The PDK used here is IHP SG13G2 with a modified .lib file: the timing, capacitance and power values were changed, while the .lef, .gds and wire RC files are unchanged. All results below are for the modified .lib, and differ from what the original PDK gives.

**src/rtl/lcd_bus_writer.sv**
```systemverilog
// HD44780 write stage: buffers {RS, byte} requests and paces LCD pins.
// Define LCD_4BIT_EN to send each byte as two nibbles on LCD_DATA[7:4].
module lcd_bus_writer #(
    parameter int FIFO_DEPTH  = 4,
    parameter int T_SETUP_CYC = 4,
    parameter int T_EN_CYC    = 16,
    parameter int T_HOLD_CYC  = 4,
    parameter int T_SHORT_CYC = 2000,
    parameter int T_LONG_CYC  = 80000
) (
    input  logic       iCLK,
    input  logic       iRST_N,
    input  logic [7:0] iDATA,
    input  logic       iRS,
    input  logic       iValid,
    output logic       oReady,
    output logic       oDone,
    output logic       oIdle,
    output logic [7:0] LCD_DATA,
    output logic       LCD_RW,
    output logic       LCD_EN,
    output logic       LCD_RS
);
    localparam int AW = $clog2(FIFO_DEPTH);
    localparam logic [AW:0] DEPTH = (AW+1)'(FIFO_DEPTH);
    localparam logic [16:0] C_SETUP = 17'(T_SETUP_CYC);
    localparam logic [16:0] C_EN    = 17'(T_EN_CYC);
    localparam logic [16:0] C_HOLD  = 17'(T_HOLD_CYC);
    localparam logic [16:0] C_SHORT = 17'(T_SHORT_CYC);
    localparam logic [16:0] C_LONG  = 17'(T_LONG_CYC);

    typedef enum logic [2:0] {
        S_IDLE, S_SETUP, S_EN_HI, S_HOLD, S_WAIT
    } state_t;

    logic [8:0]    mem_q [FIFO_DEPTH];
    logic [AW-1:0] wr_ptr_q, wr_ptr_d;
    logic [AW-1:0] rd_ptr_q, rd_ptr_d;
    logic [AW:0]   count_q, count_d;
    state_t        state_q, state_d;
    logic [16:0]   cnt_q, cnt_d;
    logic          en_q, en_d;
    logic          rs_q, rs_d;
    logic [7:0]    data_q, data_d;
    logic          done_q, done_d;
    logic [8:0]    head;
    logic          empty, full, push, pop, long_cmd;
`ifdef LCD_4BIT_EN
    logic [8:0]    cur_q, cur_d;
    logic          lo_nib_q, lo_nib_d;
`endif

    assign empty  = (count_q == '0);
    assign full   = (count_q == DEPTH);
    assign push   = iValid && !full;
    assign pop    = (state_q == S_IDLE) && !empty;
    assign head   = mem_q[rd_ptr_q];

    // Clear/home (cmd 0x01..0x03) need the long execution wait
`ifdef LCD_4BIT_EN
    assign long_cmd = !cur_q[8] && (cur_q[7:0] != 8'h00)
                      && (cur_q[7:2] == 6'h00);
`else
    assign long_cmd = !rs_q && (data_q != 8'h00)
                      && (data_q[7:2] == 6'h00);
`endif

    assign oReady   = !full;
    assign oIdle    = (state_q == S_IDLE) && empty;
    assign oDone    = done_q;
    assign LCD_DATA = data_q;
    assign LCD_RS   = rs_q;
    assign LCD_EN   = en_q;
    assign LCD_RW   = 1'b0;

    // FIFO storage needs no reset; occupancy is tracked by count_q
    always_ff @(posedge iCLK) begin
        if (push) mem_q[wr_ptr_q] <= {iRS, iDATA};
    end

    // Next-state for FIFO pointers and the pin-timing FSM
    always_comb begin
        wr_ptr_d = push ? wr_ptr_q + AW'(1) : wr_ptr_q;
        rd_ptr_d = pop  ? rd_ptr_q + AW'(1) : rd_ptr_q;
        count_d  = count_q;
        if (push && !pop)      count_d = count_q + (AW+1)'(1);
        else if (!push && pop) count_d = count_q - (AW+1)'(1);
        state_d  = state_q;
        cnt_d    = cnt_q;
        en_d     = en_q;
        rs_d     = rs_q;
        data_d   = data_q;
        done_d   = 1'b0;
`ifdef LCD_4BIT_EN
        cur_d    = cur_q;
        lo_nib_d = lo_nib_q;
`endif
        unique case (state_q)
            S_IDLE: begin
                if (!empty) begin
                    rs_d    = head[8];
`ifdef LCD_4BIT_EN
                    data_d   = {head[7:4], 4'h0};
                    cur_d    = head;
                    lo_nib_d = 1'b0;
`else
                    data_d  = head[7:0];
`endif
                    cnt_d   = C_SETUP;
                    state_d = S_SETUP;
                end
            end
            S_SETUP: begin
                if (cnt_q == 17'd1) begin
                    en_d    = 1'b1;
                    cnt_d   = C_EN;
                    state_d = S_EN_HI;
                end else begin
                    cnt_d = cnt_q - 17'd1;
                end
            end
            S_EN_HI: begin
                if (cnt_q == 17'd1) begin
                    en_d    = 1'b0;
                    cnt_d   = C_HOLD;
                    state_d = S_HOLD;
                end else begin
                    cnt_d = cnt_q - 17'd1;
                end
            end
            S_HOLD: begin
                if (cnt_q == 17'd1) begin
`ifdef LCD_4BIT_EN
                    if (!lo_nib_q) begin
                        lo_nib_d = 1'b1;
                        data_d   = {cur_q[3:0], 4'h0};
                        cnt_d    = C_SETUP;
                        state_d  = S_SETUP;
                    end else begin
                        cnt_d   = long_cmd ? C_LONG : C_SHORT;
                        state_d = S_WAIT;
                    end
`else
                    cnt_d   = long_cmd ? C_LONG : C_SHORT;
                    state_d = S_WAIT;
`endif
                end else begin
                    cnt_d = cnt_q - 17'd1;
                end
            end
            S_WAIT: begin
                if (cnt_q == 17'd1) begin
                    done_d  = 1'b1;
                    state_d = S_IDLE;
                end else begin
                    cnt_d = cnt_q - 17'd1;
                end
            end
            default: state_d = S_IDLE;
        endcase
    end

    // State registers; reset drops EN at once and flushes the FIFO
    always_ff @(posedge iCLK or negedge iRST_N) begin
        if (!iRST_N) begin
            wr_ptr_q <= '0;
            rd_ptr_q <= '0;
            count_q  <= '0;
            state_q  <= S_IDLE;
            cnt_q    <= '0;
            en_q     <= 1'b0;
            rs_q     <= 1'b0;
            data_q   <= 8'h00;
            done_q   <= 1'b0;
`ifdef LCD_4BIT_EN
            cur_q    <= 9'h000;
            lo_nib_q <= 1'b0;
`endif
        end else begin
            wr_ptr_q <= wr_ptr_d;
            rd_ptr_q <= rd_ptr_d;
            count_q  <= count_d;
            state_q  <= state_d;
            cnt_q    <= cnt_d;
            en_q     <= en_d;
            rs_q     <= rs_d;
            data_q   <= data_d;
            done_q   <= done_d;
`ifdef LCD_4BIT_EN
            cur_q    <= cur_d;
            lo_nib_q <= lo_nib_d;
`endif
        end
    end
endmodule

```
**config.mk**
```make
export PLATFORM = ihp-sg13g2
export DESIGN_NAME = lcd_bus_writer
export DESIGN_NICKNAME = d
export VERILOG_FILES = /design/src/rtl/lcd_bus_writer.sv
export SDC_FILE = /design/constraint.sdc
export NUM_CORES = 1
export LEC_CHECK = 0
export ABC_CLOCK_PERIOD_IN_PS = 3500
export BUFFER_PORTS_ARGS = -buffer_cell sg13g2_buf_2
export CORE_ASPECT_RATIO = 0.7
export CORE_MARGIN = 30
export CORE_UTILIZATION = 45
export DETAILED_ROUTE_END_ITERATION = 8
export GPL_ROUTABILITY_DRIVEN = 0
export HOLD_SLACK_MARGIN = 0.05
export LIB_FILES = /design/modified/sg13g2_stdcell_typ_1p20V_25C.lib
export RECOVER_POWER = 50
export SLEW_MARGIN = 20
export SYNTH_ARGS = -nofsm -noshare
export SYNTH_HDL_FRONTEND = slang
export SYNTH_SLANG_ARGS = --single-unit
```
**constraint.sdc**
```tcl
create_clock -name iCLK -period 3.5 [get_ports iCLK]
set_clock_uncertainty 0.15 [all_clocks]
set_input_delay 0.35 -clock iCLK [delete_from_list [all_inputs] [get_ports iCLK]]
set_output_delay 0.35 -clock iCLK [all_outputs]
set_load 0.03 [all_outputs]
```
**ihp-sg13g2_excerpts/config.mk**
```make
# Excerpt of ihp-sg13g2/config.mk
# A value set with ?= is a default, which the design's own settings replace.
export DONT_USE_CELLS += \
sg13g2_lgcp_1 \
sg13g2_sighold \
sg13g2_slgcp_1 \
sg13g2_dfrbp_2
export IO_PLACER_V ?= Metal2
export IO_PLACER_H ?= Metal3
export CORE_MARGIN ?= 17.5
export PLACE_DENSITY ?= 0.65
export MIN_ROUTING_LAYER    ?= Metal2
export MAX_ROUTING_LAYER    ?= Metal5
```
**ihp-sg13g2_excerpts/tech.lef**
```lef
# Excerpt of ihp-sg13g2/lef/sg13g2_tech.lef
LAYER Metal2
  TYPE ROUTING ;
  DIRECTION VERTICAL ;
  PITCH 0.48 ;
  WIDTH 0.20 ;
END Metal2
LAYER Metal3
  TYPE ROUTING ;
  DIRECTION HORIZONTAL ;
  PITCH 0.42 ;
  WIDTH 0.20 ;
END Metal3
LAYER Metal4
  TYPE ROUTING ;
  DIRECTION VERTICAL ;
  PITCH 0.48 ;
  WIDTH 0.20 ;
END Metal4
LAYER Metal5
  TYPE ROUTING ;
  DIRECTION HORIZONTAL ;
  PITCH 0.42 ;
  WIDTH 0.20 ;
END Metal5
# Excerpt of ihp-sg13g2/lef/sg13g2_stdcell.lef
SITE CoreSite
  CLASS CORE ;
  SIZE 0.48 BY 3.78 ;
END CoreSite
```
**ihp-sg13g2_excerpts/setRC.tcl**
```tcl
# Excerpt of ihp-sg13g2/setRC.tcl
# Resistance in kohm and capacitance in pF, per um of wire. Final timing uses extracted values instead.
set_layer_rc -layer Metal2 -resistance 2.53519E-03 -capacitance 1.69121E-04
set_layer_rc -layer Metal3 -resistance 1.54329E-03 -capacitance 1.82832E-04
set_layer_rc -layer Metal4 -resistance 6.31424E-04 -capacitance 1.66454E-04
set_layer_rc -layer Metal5 -resistance 6.84051E-04 -capacitance 8.57431E-05
set_wire_rc -signal -resistance 2.07259E-03 -capacitance 1.73072E-04
set_wire_rc -clock -resistance 2.48603E-03 -capacitance 1.44812E-04
```
**ihp-sg13g2_excerpts/modified/cells.lib**
```liberty
/* Modified .lib (not the original IHP SG13G2 values) */
/* Excerpt of the modified library that the flow read. Cells: for some kinds of gate, the type with
   the most total area after synthesis of the first run. It also covers part of the worst setup path
   after synthesis of the first run. Some of that path's arcs have their delay table, with only the
   index points near the path's slews and loads. Where several tables fit an arc's edges, the
   slowest sets its delay; tables that set no delay on this path are left out. The other tables are
   samples, cut to their first index points. Everything else is left out. */
/* /design/modified/sg13g2_stdcell_typ_1p20V_25C.lib (modified) */
library (sg13g2_stdcell_typ_1p20V_25C) {
  delay_model : table_lookup;
  capacitive_load_unit (1,pf);
  leakage_power_unit : "1pW";
  time_unit : "1ns";
  voltage_unit : "1V";
  nom_voltage : 1.2;
  power_lut_template (POWER_7x7ds1) {
    variable_1 : input_transition_time;
    variable_2 : total_output_net_capacitance;
  }
  lu_table_template (TIMING_DELAY_7x7ds1) {
    variable_1 : input_net_transition;
    variable_2 : total_output_net_capacitance;
  }
  power_lut_template (passive_POWER_7x1ds1) {
    variable_1 : input_transition_time;
  }
  cell (sg13g2_a21oi_1) {
    area : 9.072;
    cell_leakage_power : 170.571;
    pin (Y) {
      direction : "output";
      function : "!((A1*A2)+B1)";
      max_capacitance : 0.3;
      timing () {
        related_pin : "B1";
        timing_sense : negative_unate;
        timing_type : combinational;
        when : "(A1 * !A2)";
        cell_rise (TIMING_DELAY_7x7ds1) {
          index_1 ("0.0186, 0.0966, 0.174");
          index_2 ("0.001, 0.0234, 0.039");
          values ( \
            "0.0309763, 0.124517, 0.187922", \
            "0.0500319, 0.149183, 0.212761", \
            "0.061644, 0.172706, 0.236947" \
          );
        }
      }
    }
    pin (A1) {
      direction : "input";
      capacitance : 0.00235086;
    }
    pin (A2) {
      direction : "input";
      capacitance : 0.0023786;
    }
    pin (B1) {
      direction : "input";
      capacitance : 0.00224507;
    }
  }
  cell (sg13g2_and2_1) {
    area : 9.072;
    cell_leakage_power : 151.371;
    pin (X) {
      direction : "output";
      function : "(A*B)";
      max_capacitance : 0.3;
      timing () {
        related_pin : "A";
        timing_sense : positive_unate;
        timing_type : combinational;
        cell_rise (TIMING_DELAY_7x7ds1) {
          index_1 ("0.0186, 0.0966");
          index_2 ("0.001, 0.0234, 0.039");
          values ( \
            "0.0656345, 0.133731, 0.176997", \
            "0.0975023, 0.166563, 0.209753" \
          );
        }
      }
    }
    pin (A) {
      direction : "input";
      capacitance : 0.00195777;
    }
    pin (B) {
      direction : "input";
      capacitance : 0.00195281;
    }
  }
  cell (sg13g2_buf_1) {
    area : 7.2576;
    cell_leakage_power : 132.38;
    pin (X) {
      direction : "output";
      function : "A";
      max_capacitance : 0.3;
      timing () {
        related_pin : "A";
        timing_sense : positive_unate;
        timing_type : combinational;
        cell_fall (TIMING_DELAY_7x7ds1) {
          index_1 ("0.0186, 0.0966, 0.174");
          index_2 ("0.0234, 0.039");
          values ( \
            "0.084155, 0.111364", \
            "0.110866, 0.138126", \
            "0.127502, 0.154847" \
          );
        }
      }
    }
    pin (A) {
      direction : "input";
      capacitance : 0.00181071;
    }
  }
  cell (sg13g2_dfrbpq_1) {
    area : 48.9888;
    cell_leakage_power : 408.413;
    pin (Q) {
      direction : "output";
      function : "IQ";
      max_capacitance : 0.3;
      timing () {
        related_pin : "CLK";
        timing_sense : non_unate;
        timing_type : rising_edge;
        cell_rise (TIMING_DELAY_7x7ds1) {
          index_1 ("0.0186, 0.0966, 0.174");
          index_2 ("0.001, 0.0234");
          values ( \
            "0.139118, 0.197185", \
            "0.172556, 0.231135", \
            "0.195401, 0.253873" \
          );
        }
      }
    }
    pin (CLK) {
      direction : "input";
      capacitance : 0.00271429;
      internal_power () {
        rise_power (passive_POWER_7x1ds1) {
          index_1 ("0.0186, 0.0966");
          values ( \
            "0.0195528, 0.0188691" \
          );
        }
      }
    }
    pin (D) {
      direction : "input";
      capacitance : 0.00139123;
    }
    pin (RESET_B) {
      direction : "input";
      capacitance : 0.00498493;
    }
    ff (IQ,IQN) {
      clear : "RESET_B'";
      clocked_on : "CLK";
      next_state : "D";
    }
  }
  cell (sg13g2_inv_1) {
    area : 5.4432;
    cell_leakage_power : 100.805;
    pin (Y) {
      direction : "output";
      function : "!(A)";
      max_capacitance : 0.3;
      timing () {
        related_pin : "A";
        timing_sense : negative_unate;
        timing_type : combinational;
        cell_fall (TIMING_DELAY_7x7ds1) {
          index_1 ("0.0186, 0.0966");
          index_2 ("0.001, 0.0234");
          values ( \
            "0.0121291, 0.0440104", \
            "0.0242074, 0.0718885" \
          );
        }
      }
    }
    pin (A) {
      direction : "input";
      capacitance : 0.00209324;
    }
  }
  cell (sg13g2_mux2_1) {
    area : 18.144;
    cell_leakage_power : 330.094;
    pin (X) {
      direction : "output";
      function : "(!S*A0)+(S*A1)";
      max_capacitance : 0.3;
      timing () {
        related_pin : "S";
        timing_sense : negative_unate;
        timing_type : combinational;
        when : "(A0 * !A1)";
        cell_rise (TIMING_DELAY_7x7ds1) {
          index_1 ("0.0186, 0.0966, 0.174");
          index_2 ("0.001, 0.0234, 0.039");
          values ( \
            "0.0808934, 0.129363, 0.159941", \
            "0.104204, 0.152746, 0.183334", \
            "0.118701, 0.167225, 0.197758" \
          );
        }
      }
      internal_power () {
        related_pin : "S";
        rise_power (POWER_7x7ds1) {
          index_1 ("0.0186, 0.0966");
          index_2 ("0.001, 0.0234");
          values ( \
            "0.0123444, 0.012862", \
            "0.0122202, 0.0127116" \
          );
        }
      }
    }
    pin (A0) {
      direction : "input";
      capacitance : 0.00233566;
    }
    pin (A1) {
      direction : "input";
      capacitance : 0.00242307;
    }
    pin (S) {
      direction : "input";
      capacitance : 0.00424226;
    }
  }
  cell (sg13g2_nand2_1) {
    area : 7.2576;
    pin (Y) {
      direction : "output";
      function : "!(A*B)";
      max_capacitance : 0.3;
      timing () {
        related_pin : "B";
        timing_sense : negative_unate;
        timing_type : combinational;
        cell_fall (TIMING_DELAY_7x7ds1) {
          index_1 ("0.0186, 0.0966, 0.174");
          index_2 ("0.001, 0.0234, 0.039");
          values ( \
            "0.0364633, 0.133302, 0.199533", \
            "0.0620822, 0.171662, 0.238709", \
            "0.07693, 0.204213, 0.274562" \
          );
        }
      }
    }
    pin (A) {
      direction : "input";
      capacitance : 0.0026262;
    }
    pin (B) {
      direction : "input";
      capacitance : 0.00271009;
    }
  }
  cell (sg13g2_nand3_1) {
    area : 9.072;
    cell_leakage_power : 70.6197;
    pin (Y) {
      direction : "output";
      function : "!(A*B*C)";
      max_capacitance : 0.3;
    }
    pin (A) {
      direction : "input";
      capacitance : 0.00262059;
    }
    pin (B) {
      direction : "input";
      capacitance : 0.00273864;
    }
    pin (C) {
      direction : "input";
      capacitance : 0.00271104;
    }
  }
  cell (sg13g2_nor3_1) {
    area : 9.072;
    cell_leakage_power : 157.84;
    pin (Y) {
      direction : "output";
      function : "!(A+B+C)";
      max_capacitance : 0.3;
      timing () {
        related_pin : "A";
        timing_sense : negative_unate;
        timing_type : combinational;
        cell_rise (TIMING_DELAY_7x7ds1) {
          index_1 ("0.0186, 0.0966");
          index_2 ("0.001, 0.0234, 0.039");
          values ( \
            "0.0598779, 0.21497, 0.321471", \
            "0.0798252, 0.236328, 0.343163" \
          );
        }
      }
    }
    pin (A) {
      direction : "input";
      capacitance : 0.00234856;
    }
    pin (B) {
      direction : "input";
      capacitance : 0.00235736;
    }
    pin (C) {
      direction : "input";
      capacitance : 0.00226103;
    }
  }
  cell (sg13g2_o21ai_1) {
    area : 9.072;
    cell_leakage_power : 103.845;
    pin (Y) {
      direction : "output";
      function : "!((A1+A2)*B1)";
      max_capacitance : 0.3;
      timing () {
        related_pin : "A1";
        timing_sense : negative_unate;
        timing_type : combinational;
        cell_rise (TIMING_DELAY_7x7ds1) {
          index_1 ("0.0186, 0.0966, 0.174");
          index_2 ("0.001, 0.0234, 0.039");
          values ( \
            "0.05481, 0.183374, 0.271407", \
            "0.0781856, 0.209946, 0.298211", \
            "0.0933849, 0.232687, 0.321275" \
          );
        }
      }
      internal_power () {
        related_pin : "B1";
        rise_power (POWER_7x7ds1) {
          index_1 ("0.0186, 0.0966, 0.174");
          index_2 ("0.001, 0.0234, 0.039");
          values ( \
            "0.00193328, 0.00251954, 0.00251084", \
            "0.0017582, 0.0022501, 0.00229459", \
            "0.00192746, 0.00208497, 0.00224063" \
          );
        }
      }
    }
    pin (A1) {
      direction : "input";
      capacitance : 0.00313554;
    }
    pin (A2) {
      direction : "input";
      capacitance : 0.00310676;
    }
    pin (B1) {
      direction : "input";
      capacitance : 0.00298496;
    }
  }
  cell (sg13g2_or2_1) {
    area : 9.072;
    pin (X) {
      direction : "output";
      function : "(A+B)";
      max_capacitance : 0.3;
      timing () {
        related_pin : "B";
        timing_sense : positive_unate;
        timing_type : combinational;
        cell_fall (TIMING_DELAY_7x7ds1) {
          index_1 ("0.0186, 0.0966");
          index_2 ("0.001, 0.0234, 0.039");
          values ( \
            "0.0937578, 0.164367, 0.20345", \
            "0.128595, 0.200147, 0.239584" \
          );
        }
      }
    }
    pin (A) {
      direction : "input";
      capacitance : 0.00219719;
    }
    pin (B) {
      direction : "input";
      capacitance : 0.00204444;
    }
  }
  cell (sg13g2_or4_1) {
    area : 14.5152;
    cell_leakage_power : 182.44;
    pin (X) {
      direction : "output";
      function : "(A+B+C+D)";
      max_capacitance : 0.3;
    }
    pin (A) {
      direction : "input";
      capacitance : 0.00230319;
    }
    pin (B) {
      direction : "input";
      capacitance : 0.00222246;
    }
    pin (C) {
      direction : "input";
      capacitance : 0.00219331;
    }
    pin (D) {
      direction : "input";
      capacitance : 0.00212024;
    }
  }
  cell (sg13g2_tiehi) {
    area : 7.2576;
    cell_leakage_power : 83.0345;
    pin (L_HI) {
      direction : "output";
      function : "1";
    }
  }
  cell (sg13g2_xnor2_1) {
    area : 14.5152;
    cell_leakage_power : 296.046;
    pin (Y) {
      direction : "output";
      function : "!(A^B)";
      max_capacitance : 0.3;
      timing () {
        related_pin : "A";
        timing_sense : non_unate;
        timing_type : combinational;
        cell_rise (TIMING_DELAY_7x7ds1) {
          index_1 ("0.0186, 0.0966");
          index_2 ("0.001, 0.0234, 0.039");
          values ( \
            "0.0478686, 0.164045, 0.243185", \
            "0.0721053, 0.192353, 0.271814" \
          );
        }
      }
    }
    pin (A) {
      direction : "input";
      capacitance : 0.00517205;
    }
    pin (B) {
      direction : "input";
      capacitance : 0.00468125;
    }
  }
}
```
Results with the modified .lib:
* Cells and area after synthesis of the first run, for the excerpt's cell types
Cells by type:
- dfrbpq_1 | number 74, total area 3625.2 um^2
- mux2_1 | number 49, total area 889.1 um^2
- o21ai_1 | number 20, total area 181.4 um^2
- xnor2_1 | number 11, total area 159.7 um^2
- nor3_1 | number 17, total area 154.2 um^2
- nand3_1 | number 16, total area 145.2 um^2
- nand2_1 | number 16, total area 116.1 um^2
- buf_1 | number 14, total area 101.6 um^2
- inv_1 | number 9, total area 49.0 um^2
- a21oi_1 | number 5, total area 45.4 um^2
- and2_1 | number 5, total area 45.4 um^2
- or4_1 | number 2, total area 29.0 um^2
- or2_1 | number 3, total area 27.2 um^2
- tiehi | number 1, total area 7.3 um^2
- types not in the excerpt (20) | number 74, total area 1043.2 um^2
- total | number 316, total area 6618.9 um^2

* Worst setup path after synthesis of the first run, arc by arc
OpenSTA, ideal clock, no wires.
Start of the path: path kind input -> register, input arrival 0.3500 ns
Arc by arc:
- inv_1 | timing arc A -> Y, transitions rise -> fall, input slew 0.0000 ns, fanout 2, load 0.0042 pF, arc delay 0.0133 ns
- a21oi_1 | timing arc B1 -> Y, transitions fall -> rise, input slew 0.0098 ns, fanout 4, load 0.0132 pF, arc delay 0.0793 ns
- nand2_1 | timing arc B -> Y, transitions rise -> fall, input slew 0.0946 ns, fanout 2, load 0.0067 pF, arc delay 0.0890 ns
- or2_1 | timing arc B -> X, transitions fall -> fall, input slew 0.0593 ns, fanout 1, load 0.0018 pF, arc delay 0.1144 ns
- buf_1 | timing arc A -> X, transitions fall -> fall, input slew 0.0275 ns, fanout 9, load 0.0378 pF, arc delay 0.1124 ns
- mux2_1 | timing arc S -> X, transitions fall -> rise, input slew 0.0958 ns, fanout 1, load 0.0014 pF, arc delay 0.1048 ns
End of the path: data arrival time 0.8632 ns, data required time 3.2476 ns, slack 2.3843 ns

Results with the modified .lib:
==> reports/metrics.yaml, run 1 <==
hold_path.class: "flop to flop"
synth-seq-cells: 74
dp.cells: 377
tap-cell-count: 0
status: "complete, but fails checks"
cp-startpoint: "state_q[2]$_DFFE_PN0P_"
clock_path_buffers: 2
postCtsHoldBufs: 0
io_pins: 26
fin_nets: 408
fin_crit_sh_pct: 41.7
grt_overflow: 0
rows: 26
p_leak_nw: 611
cts_resized: 0
netlist_instances: 316
max_freq_ghz: 0.685
arrival_ns: 0.96
cts_root_buf: "buf_8"
p_per_area_nw_per_um2: 663
die_area_um2: 33100
slew_headroom_pct: 87.2
r2r_start: "cnt_q[4]$_DFFE_PN0P_"
post-route-drc-count: 0
core_area_um2: 14200
max_cap_viol_count: 0
drive_gt1_share_pct: 10.0
first_iter_violations: 92
firstDrtPassIters: 4
r2r_end: "state_q[1]$_DFFE_PN0P_"
peakVddDrop_v: 0.00424
stdcell_count: 400
hpwlAfterDp_mm: 8.33
fin_crit_ns: 1.46
cts_tree: "done"
start_kind: "flop"
grt_max_degree: 17
wirelength_mm: 10.9
worstMarginPinSlew_ns: 0.322
fanout_violations: 1
fillCellCount: 729
hp-start: "mem_q[3][8]$_DFFE_PP_"
cts_setup_buffers: 0
violations: "max-fanout violations"
criticalPathCategory: "flop to primary output"
setup_tns_ns: 0
multi_input_area_um2: 2800
synth_comb_area_leader: "multiplexers"
wire_per_inst_um: 27.3
totalPowerFinal_mw: 5.24
htree_levels: 4
worstPathMaxFanout: 8
cts.clk_slew.worst_paths_ns: 0.02
start_util_pct: 46.6
finalMaxSlewViolations: 0
finalHoldViolCount: 0
synth_area_per_cell_um2: 20.9
fin_util_pct: 55.7
end_kind: "primary output"
synth_xor_area_share_pct: 3.51
syn2layout_area_growth_pct: 19.5
yosysSeqAreaShare_pct: 54.8
min_path_cells: 1
yosys.area_share.simple_pct: 15.6
synthesis.area_um2: 6620
grtUsageTotal_pct: 4.62
numPortBuffers: 24
fp.dieH_um: 161
regArea_um2: 3630
rsz0062_at_grt: "no"
grt_pass1_vias: 2699
cts_sinks: 74
n_antenna_cell: 0
fp.dieW_um: 205
vias: 2447
antenna_left: 0
min_to: "mem_q[3][8]$_DFFE_PP_"
synth_compound_area_share_pct: 4.55
antenna_found_initial: 0
ys_types: 34
ys_warn_count: 1
cp.required_ns: 3.00
synthMuxAreaShare_pct: 18.6
grt_pass1_wl_mm: 17.5
rrSetupSlack_ns: 2.08
cts_buffers: 17
setup_viol_count_final: 0
clock_latency_ns: 0.20
routed_via_density: 6.12
reg2reg_depth: 5
[critical path, cell delays in order, from the launching register on]
cell	delay, ns
dfrbpq_1	0.19
buf_1	0.11
buf_1	0.13
nor3_1	0.13
and2_1	0.12
buf_2	0.09
[sequential cells by signal (all words and copies together), names as in the netlist]
register  count
state_q       3
LCD_RS        1
mem_q        36
LCD_DATA      8
rd_ptr_q      2
count_q       3
cnt_q        17
LCD_EN        1
wr_ptr_q      2
oDone         1
[cells in the final DEF, fill, tap and decap left out, drive strengths merged, types with 11 or more instances in the layout]
cell type / count
nor3: 18
buf: 66
nand2: 17
o21ai: 20
nor2: 17
mux2: 49
dfrbpq: 74
nand3: 16
tiehi: 36
xnor2: 11
[report_power, final]
| part | switching [mW] | internal (mW) |
|---|---|---|
| registers | 0.186 | 2.98 |
| logic | 0.310 | 0.626 |
| clock network | 0.257 | 0.879 |
[cell families (layout without fill, tap and decap cells)]
family | count (synthesis) | count (layout)
AND/OR/NAND/NOR | 109 | 109
other | 2 | 37
XOR/XNOR | 16 | 16
multiplexers | 58 | 58
flip-flops | 74 | 74
AO/OA/AOI/OAI | 31 | 31
buffers and inverters | 26 | 75
[per-stage QoR]
stage	instance area, µm²	hold slack (ns)	setup slack [ns]
after global placement	7090	0.0987	2.12
after floorplan	6870	0.0906	2.38
after global routing	7910	0.114	1.93
after detailed placement	7090	0.0998	2.13
after CTS	7930	0.106	2.04
final	7910	0.103	2.04
[metal layers]
metal / vias up / GRT usage [%] / wire [µm]
Metal1: 1321 / - / -
Metal2: 1099 / 10.4 / 5540
Metal3: 27 / 8.29 / 5290
Metal4: 0 / 0 / 78
Metal5: - / 0 / 0
[worst max-delay path by stage]
stage | endpoint | slack (ns) | cells after the start
6_report | oIdle | 2.04 | 5
5_1_grt | oIdle | 1.93 | 5
4_1_cts | oIdle | 2.04 | 5
3_5_place_dp | cnt_q[1]$_DFFE_PN0P_ | 2.13 | 5
3_3_place_gp | rd_ptr_q[1]$_DFFE_PN0P_ | 2.12 | 6
2_1_floorplan | mem_q[1][0]$_DFFE_PP_ | 2.38 | 6
[cells in the mapped netlist]
master | number | area [µm²]
dfrbpq_1 | 74 | 3630
mux2_1 | 49 | 889
o21ai_1 | 20 | 181
nor2_1 | 17 | 123
nor3_1 | 17 | 154
nand2_1 | 16 | 116
nand3_1 | 16 | 145
buf_1 | 14 | 102
xnor2_1 | 11 | 160
inv_1 | 9 | 49.0
mux4_1 | 9 | 343
nand2b_1 | 6 | 54.4
nand4_1 | 6 | 65.3
a21oi_1 | 5 | 45.4
and2_1 | 5 | 45.4
nor2b_1 | 5 | 45.4
nor4_1 | 5 | 54.4
xor2_1 | 5 | 72.6
a21o_1 | 3 | 38.1
nand3b_1 | 3 | 38.1
nor4_2 | 3 | 65.3
or2_1 | 3 | 27.2
a22oi_1 | 2 | 21.7
buf_2 | 2 | 18.1
or4_1 | 2 | 29.0
a221oi_1 | 1 | 14.5
and3_1 | 1 | 12.7
and4_1 | 1 | 14.5
buf_4 | 1 | 14.5
nand2_2 | 1 | 10.9
nor3_2 | 1 | 16.3
or3_1 | 1 | 12.7
tiehi | 1 | 7.26
tielo | 1 | 7.26
[area by class of cell]
| cell class | instances | share of cell area [%] |
|---|---|---|
| Clock buffer | 23 | 10.6 |
| Tie cell | 37 | 3.40 |
| Multi-Input combinational cell | 214 | 35.4 |
| Inverter | 9 | 0.619 |
| Timing Repair Buffer | 43 | 4.22 |
| Sequential cell | 74 | 45.8 |
Power figures use the tool's default switching activity.
==> run 2, diff against run 1 <==
--- a/config.mk
+++ b/config.mk
@@ -5,7 +5,7 @@
 export SDC_FILE = /design/constraint.sdc
 export NUM_CORES = 1
 export LEC_CHECK = 0
-export ABC_CLOCK_PERIOD_IN_PS = 3500
+export ABC_CLOCK_PERIOD_IN_PS = 1400
 export BUFFER_PORTS_ARGS = -buffer_cell sg13g2_buf_2
 export CORE_ASPECT_RATIO = 0.7
 export CORE_MARGIN = 30
==> constraint.sdc (replaced) <==
create_clock -name iCLK -period 1.4 [get_ports iCLK]
set_clock_uncertainty 0.15 [all_clocks]
set_input_delay 0.14 -clock iCLK [delete_from_list [all_inputs] [get_ports iCLK]]
set_output_delay 0.14 -clock iCLK [all_outputs]
set_load 0.03 [all_outputs]
Results with the modified .lib:
==> reports/metrics.yaml, run 2 (synthesized netlist as in run 1, its figures left out) <==
status: "complete, but fails checks"
setup_viol_count_final: 0
fin_area_um2: 8180
antenna_found_initial: 0
syn2layout_area_growth_pct: 23.5
fp.dieH_um: 161
peakVddDrop_v: 0.0222
clock_latency_ns: 0.20
hold_slack_ns: 0.102
numPortBuffers: 24
grt_pass1_wl_mm: 18.1
slowest_delay_ns: 0.18
wirelength_mm: 11.3
netSwitchingPower_mw: 1.91
crit_slowest_cell: "dfrbpq_1"
rsz0062_at_grt: "no"
fin_nets: 431
firstDrtPassIters: 4
wire_per_inst_um: 26.8
hpwlAfterDp_mm: 8.42
p_clk_share_pct: 21.7
critPathBufInv: 0
setup_tns_ns: 0
metal2_length_mm: 5.63
grt_pass1_vias: 2874
cts_sinks: 74
critical-path-top-delay-family: "simple AND/OR/NAND/NOR gates"
finalHoldViolCount: 0
grt_max_degree: 17
fp.dieW_um: 205
wl_metal4_um: 113
cts_resized: 0
fin_ws_ns: 0.161
layout_commonest_cell: "dfrbpq_1"
htree_levels: 4
fin_crit_ns: 1.24
place_area_um2: 7190
io_pins: 26
crit_path_frequent_cell: "nor4_2"
finalMaxSlewViolations: 0
dr_wl_metal3_mm: 5.58
end_kind: "flop"
layout_common_cells: "74 x dfrbpq_1, 49 x mux2_1, 42 x buf_1, 36 x tiehi, 20 x o21ai_1"
antenna_left: 0
stdcell_count: 423
criticalPathCategory: "flop to flop"
largest_register_ffs: 36
cts.clk_slew.worst_paths_ns: 0.02
p_int_mw: 11.3
core_area_um2: 14200
cts_tree: "done"
grtUsageTotal_pct: 4.78
cts_buffers: 17
die_area_um2: 33100
grt_overflow: 0
switching_share_pct: 14.5
start_util_pct: 46.6
fillCellCount: 711
p_leak_nw: 591
combinationalPowerShare_pct: 18.1
dp.cells: 389
p_per_area_nw_per_um2: 1610
arrival_ns: 1.18
post-route-drc-count: 0
rows: 26
first_iter_violations: 153
max_cap_viol_count: 0
cts_setup_buffers: 0
p_seq_share_pct: 60.3
drive_gt1_share_pct: 9.69
largest-register: "mem_q"
cts_root_buf: "buf_8"
violations: "max-fanout violations"
cp.required_ns: 1.34
worstPathMaxFanout: 6
max_freq_ghz: 0.807
hold_path.class: "flop to flop"
clock_path_buffers: 2
crit_chain: "nor4_2, nand3_1, nor4_2, nand2b_1, nand2_1"
routed_via_density: 6.13
slew_headroom_pct: 89.1
fin_crit_sh_pct: 88.5
worstMarginPinSlew_ns: 0.272
fanout_violations: 1
vias: 2592
tap-cell-count: 0
n_antenna_cell: 0
dp_slack_ns: 0.176
start_kind: "flop"
## run 2: cell count changes in the layout (fill, tap and decap cells not counted)
cell           before  now
buf_1              31   42
dlygate4sd3_1       0   11
buf_2              12   13
## run 2: power groups by stage
stage	logic [mW]	clock network, mW	registers, mW
finish	2.38	2.86	7.95
global route	2.56	2.97	8.04
CTS	2.43	2.88	7.96
detailed placement	2.38	0	7.98
global placement	2.37	0	7.95
floorplan	1.92	0	7.85
## run 2: area by class of cell
class,count,area (µm²),share of cell area (%)
Timing Repair Buffer,66,602,7.37
Clock buffer,23,836,10.2
Multi-Input combinational cell,214,2800,34.2
Inverter,9,49.0,0.599
Sequential cell,74,3630,44.3
Tie cell,37,269,3.28
## run 2: path summary, 6_finish.rpt
kind / from / end / slack (ns) / cells past startpoint
max reg2reg: cnt_q[4]$_DFFE_PN0P_ / cnt_q[16]$_DFFE_PN0P_ / 0.16 / 5
min in group asynchronous: iRST_N / cnt_q[7]$_DFFE_PN0P_ / 0.31 / 2
min reg2reg: mem_q[1][5]$_DFFE_PP_ / mem_q[1][5]$_DFFE_PP_ / 0.10 / 1
min: mem_q[1][5]$_DFFE_PP_ / mem_q[1][5]$_DFFE_PP_ / 0.10 / 1
max in group asynchronous: iRST_N / cnt_q[3]$_DFFE_PN0P_ / 0.45 / 4
max: cnt_q[4]$_DFFE_PN0P_ / cnt_q[16]$_DFFE_PN0P_ / 0.16 / 5
## run 2: through the flow
stage | utilization (%) | total power [mW]
final | 57.6 | 13.2
after global routing | 57.6 | 13.6
after CTS | 57.8 | 13.3
after detailed placement | 50.6 | 10.4
after global placement | 50.6 | 10.3
after floorplan | - | 9.76
## run 2: what timing repair did
| action | 4_1_cts | 5_1_grt |
|---|---|---|
| hold buffers | 11 | 0 |
| endpoints found under the hold margin | 44 | 0 |
| setup endpoints to repair | 0 | 0 |
## run 2: per-layer routing
| layer | up-vias | share of wire, % | GRT usage, % |
|---|---|---|---|
| Metal1 | 1370 | - | - |
| Metal2 | 1198 | 50 | 10.7 |
| Metal3 | 24 | 49 | 8.65 |
| Metal4 | 0 | 1.0 | 0 |
| Metal5 | - | 0 | 0 |
==> run 3, diff against run 2 <==
--- a/config.mk
+++ b/config.mk
@@ -6,7 +6,7 @@
 export NUM_CORES = 1
 export LEC_CHECK = 0
 export ABC_CLOCK_PERIOD_IN_PS = 1400
-export BUFFER_PORTS_ARGS = -buffer_cell sg13g2_buf_2
+export BUFFER_PORTS_ARGS = -buffer_cell sg13g2_buf_4
 export CORE_ASPECT_RATIO = 0.7
 export CORE_MARGIN = 30
 export CORE_UTILIZATION = 45
Results with the modified .lib:
==> reports/metrics.yaml, run 3 (synthesized netlist as in run 1, its figures left out) <==
cts_sinks: 74
htree_levels: 4
critical-path-top-delay-family: "simple AND/OR/NAND/NOR gates"
grt_pass1_wl_mm: 18.2
fin_util_pct: 58.0
status: "complete, but fails checks"
fin_crit_sh_pct: 93.5
cts_buffers: 17
arrival_ns: 1.25
largest-register: "mem_q"
max_freq_ghz: 0.764
n_antenna_cell: 0
largest_register_ffs: 36
rsz0062_at_grt: "no"
firstDrtPassIters: 4
wirelength_mm: 11.5
slew_headroom_pct: 88.0
fin_nets: 430
grt_max_degree: 17
die_area_um2: 33100
criticalPathCategory: "flop to flop"
numPortBuffers: 24
slowest_delay_ns: 0.30
fanout_violations: 1
cp.required_ns: 1.34
fillCellCount: 697
finalMaxSlewViolations: 0
grt_pass1_vias: 2860
critPathBufInv: 0
cts_root_buf: "buf_8"
syn2layout_area_growth_pct: 24.4
routed_via_density: 6.10
first_iter_violations: 112
crit_chain: "nor4_2, nand3_1, nor3_2, nand4_1, nand3_1"
tap-cell-count: 0
peakVddDrop_v: 0.0113
p_leak_nw: 594
worstPathMaxFanout: 8
layout_commonest_cell: "dfrbpq_1"
start_kind: "flop"
drive_gt1_share_pct: 9.95
finalHoldViolCount: 0
max_cap_viol_count: 0
crit_slowest_cell: "nand3_1"
fin_area_um2: 8230
post-route-drc-count: 0
hpwlAfterDp_mm: 8.67
end_kind: "flop"
rows: 26
worstMarginPinSlew_ns: 0.301
fin_crit_ns: 1.31
grt_overflow: 0
crit_path_frequent_cell: "nand3_1"
wire_per_inst_um: 27.3
antenna_found_initial: 0
hold_path.class: "flop to flop"
cts.clk_slew.worst_paths_ns: 0.02
setup_tns_ns: 0
setup_viol_count_final: 0
start_util_pct: 46.6
clock_path_buffers: 2
antenna_left: 0
cts_resized: 0
cts_tree: "done"
grtUsageTotal_pct: 4.83
violations: "max-fanout violations"
core_area_um2: 14200
vias: 2573
layout_common_cells: "74 x dfrbpq_1, 49 x mux2_1, 40 x buf_1, 36 x tiehi, 20 x o21ai_1"
p_per_area_nw_per_um2: 1600
io_pins: 26
place_area_um2: 7310
fp.dieW_um: 205
fp.dieH_um: 161
clock_latency_ns: 0.20
-- run 3: changes by cell type in the layout (fill, tap and decap cells not counted) --
cell	previous run	this run
buf_4	6	17
buf_2	13	3
buf_1	42	40
-- run 3: through the flow --
step | cells | hold slack [ns] | power, mW | setup slack [ns]
after floorplan | 351 | 0.0763 | 9.76 | 0.292
after global placement | 388 | 0.0987 | 10.4 | 0.133
after detailed placement | 388 | 0.100 | 10.4 | 0.104
after CTS | 422 | 0.106 | 13.3 | 0.106
after global routing | 422 | 0.111 | 13.5 | 0.0137
final | 422 | 0.103 | 13.2 | 0.0913
-- run 3: worst reg2reg max path, delay by kind of cell (launching register included) --
kind             cells  stage delay, ns
flip-flops           1            0.19
AND/OR/NAND/NOR      5            0.86
-- run 3: worst paths after layout --
path                                       startpoint                       to  slack (ns)  cells after the start
min in group asynchronous                      iRST_N    cnt_q[14]$_DFFE_PN0P_        0.29                      2
worst min-delay path            mem_q[1][4]$_DFFE_PP_    mem_q[1][4]$_DFFE_PP_        0.10                      1
worst min register to register  mem_q[1][4]$_DFFE_PP_    mem_q[1][4]$_DFFE_PP_        0.10                      1
max in group asynchronous                      iRST_N  rd_ptr_q[0]$_DFFE_PN0P_        0.44                      4
worst max register to register   cnt_q[4]$_DFFE_PN0P_     cnt_q[4]$_DFFE_PN0P_        0.09                      5
worst max-delay path             cnt_q[4]$_DFFE_PN0P_     cnt_q[4]$_DFFE_PN0P_        0.09                      5
-- run 3: per-layer routing --
layer	up-vias	share of wire (%)	track usage (%)	routed length (µm)
Metal1	1367	-	-	-
Metal2	1171	49	10.7	5600
Metal3	35	50	8.78	5740
Metal4	0	1.5	0	176
Metal5	-	0	0	0
-- run 3: where the power goes --
part | switching (mW) | internal [mW] | total, mW
sequential | 0.490 | 7.46 | 7.95
clock | 0.658 | 2.20 | 2.86
combinational | 0.761 | 1.61 | 2.37
total | 1.91 | 11.3 | 13.2
-- run 3: area by class of cell --
cell class	instances	area, µm²	share of cell area, %
sequential	74	3630	44.0
multi-input combinational	214	2800	34.0
clock buffer	23	836	10.2
timing repair buffer	65	657	7.98
tie	37	269	3.26
inverter	9	49.0	0.595
-- run 3: timing repair --
action	4_1_cts	5_1_grt
hold buffers	11	0
setup endpoints to repair	0	0
endpoints found under the hold margin	44	0
setup buffers	0	0
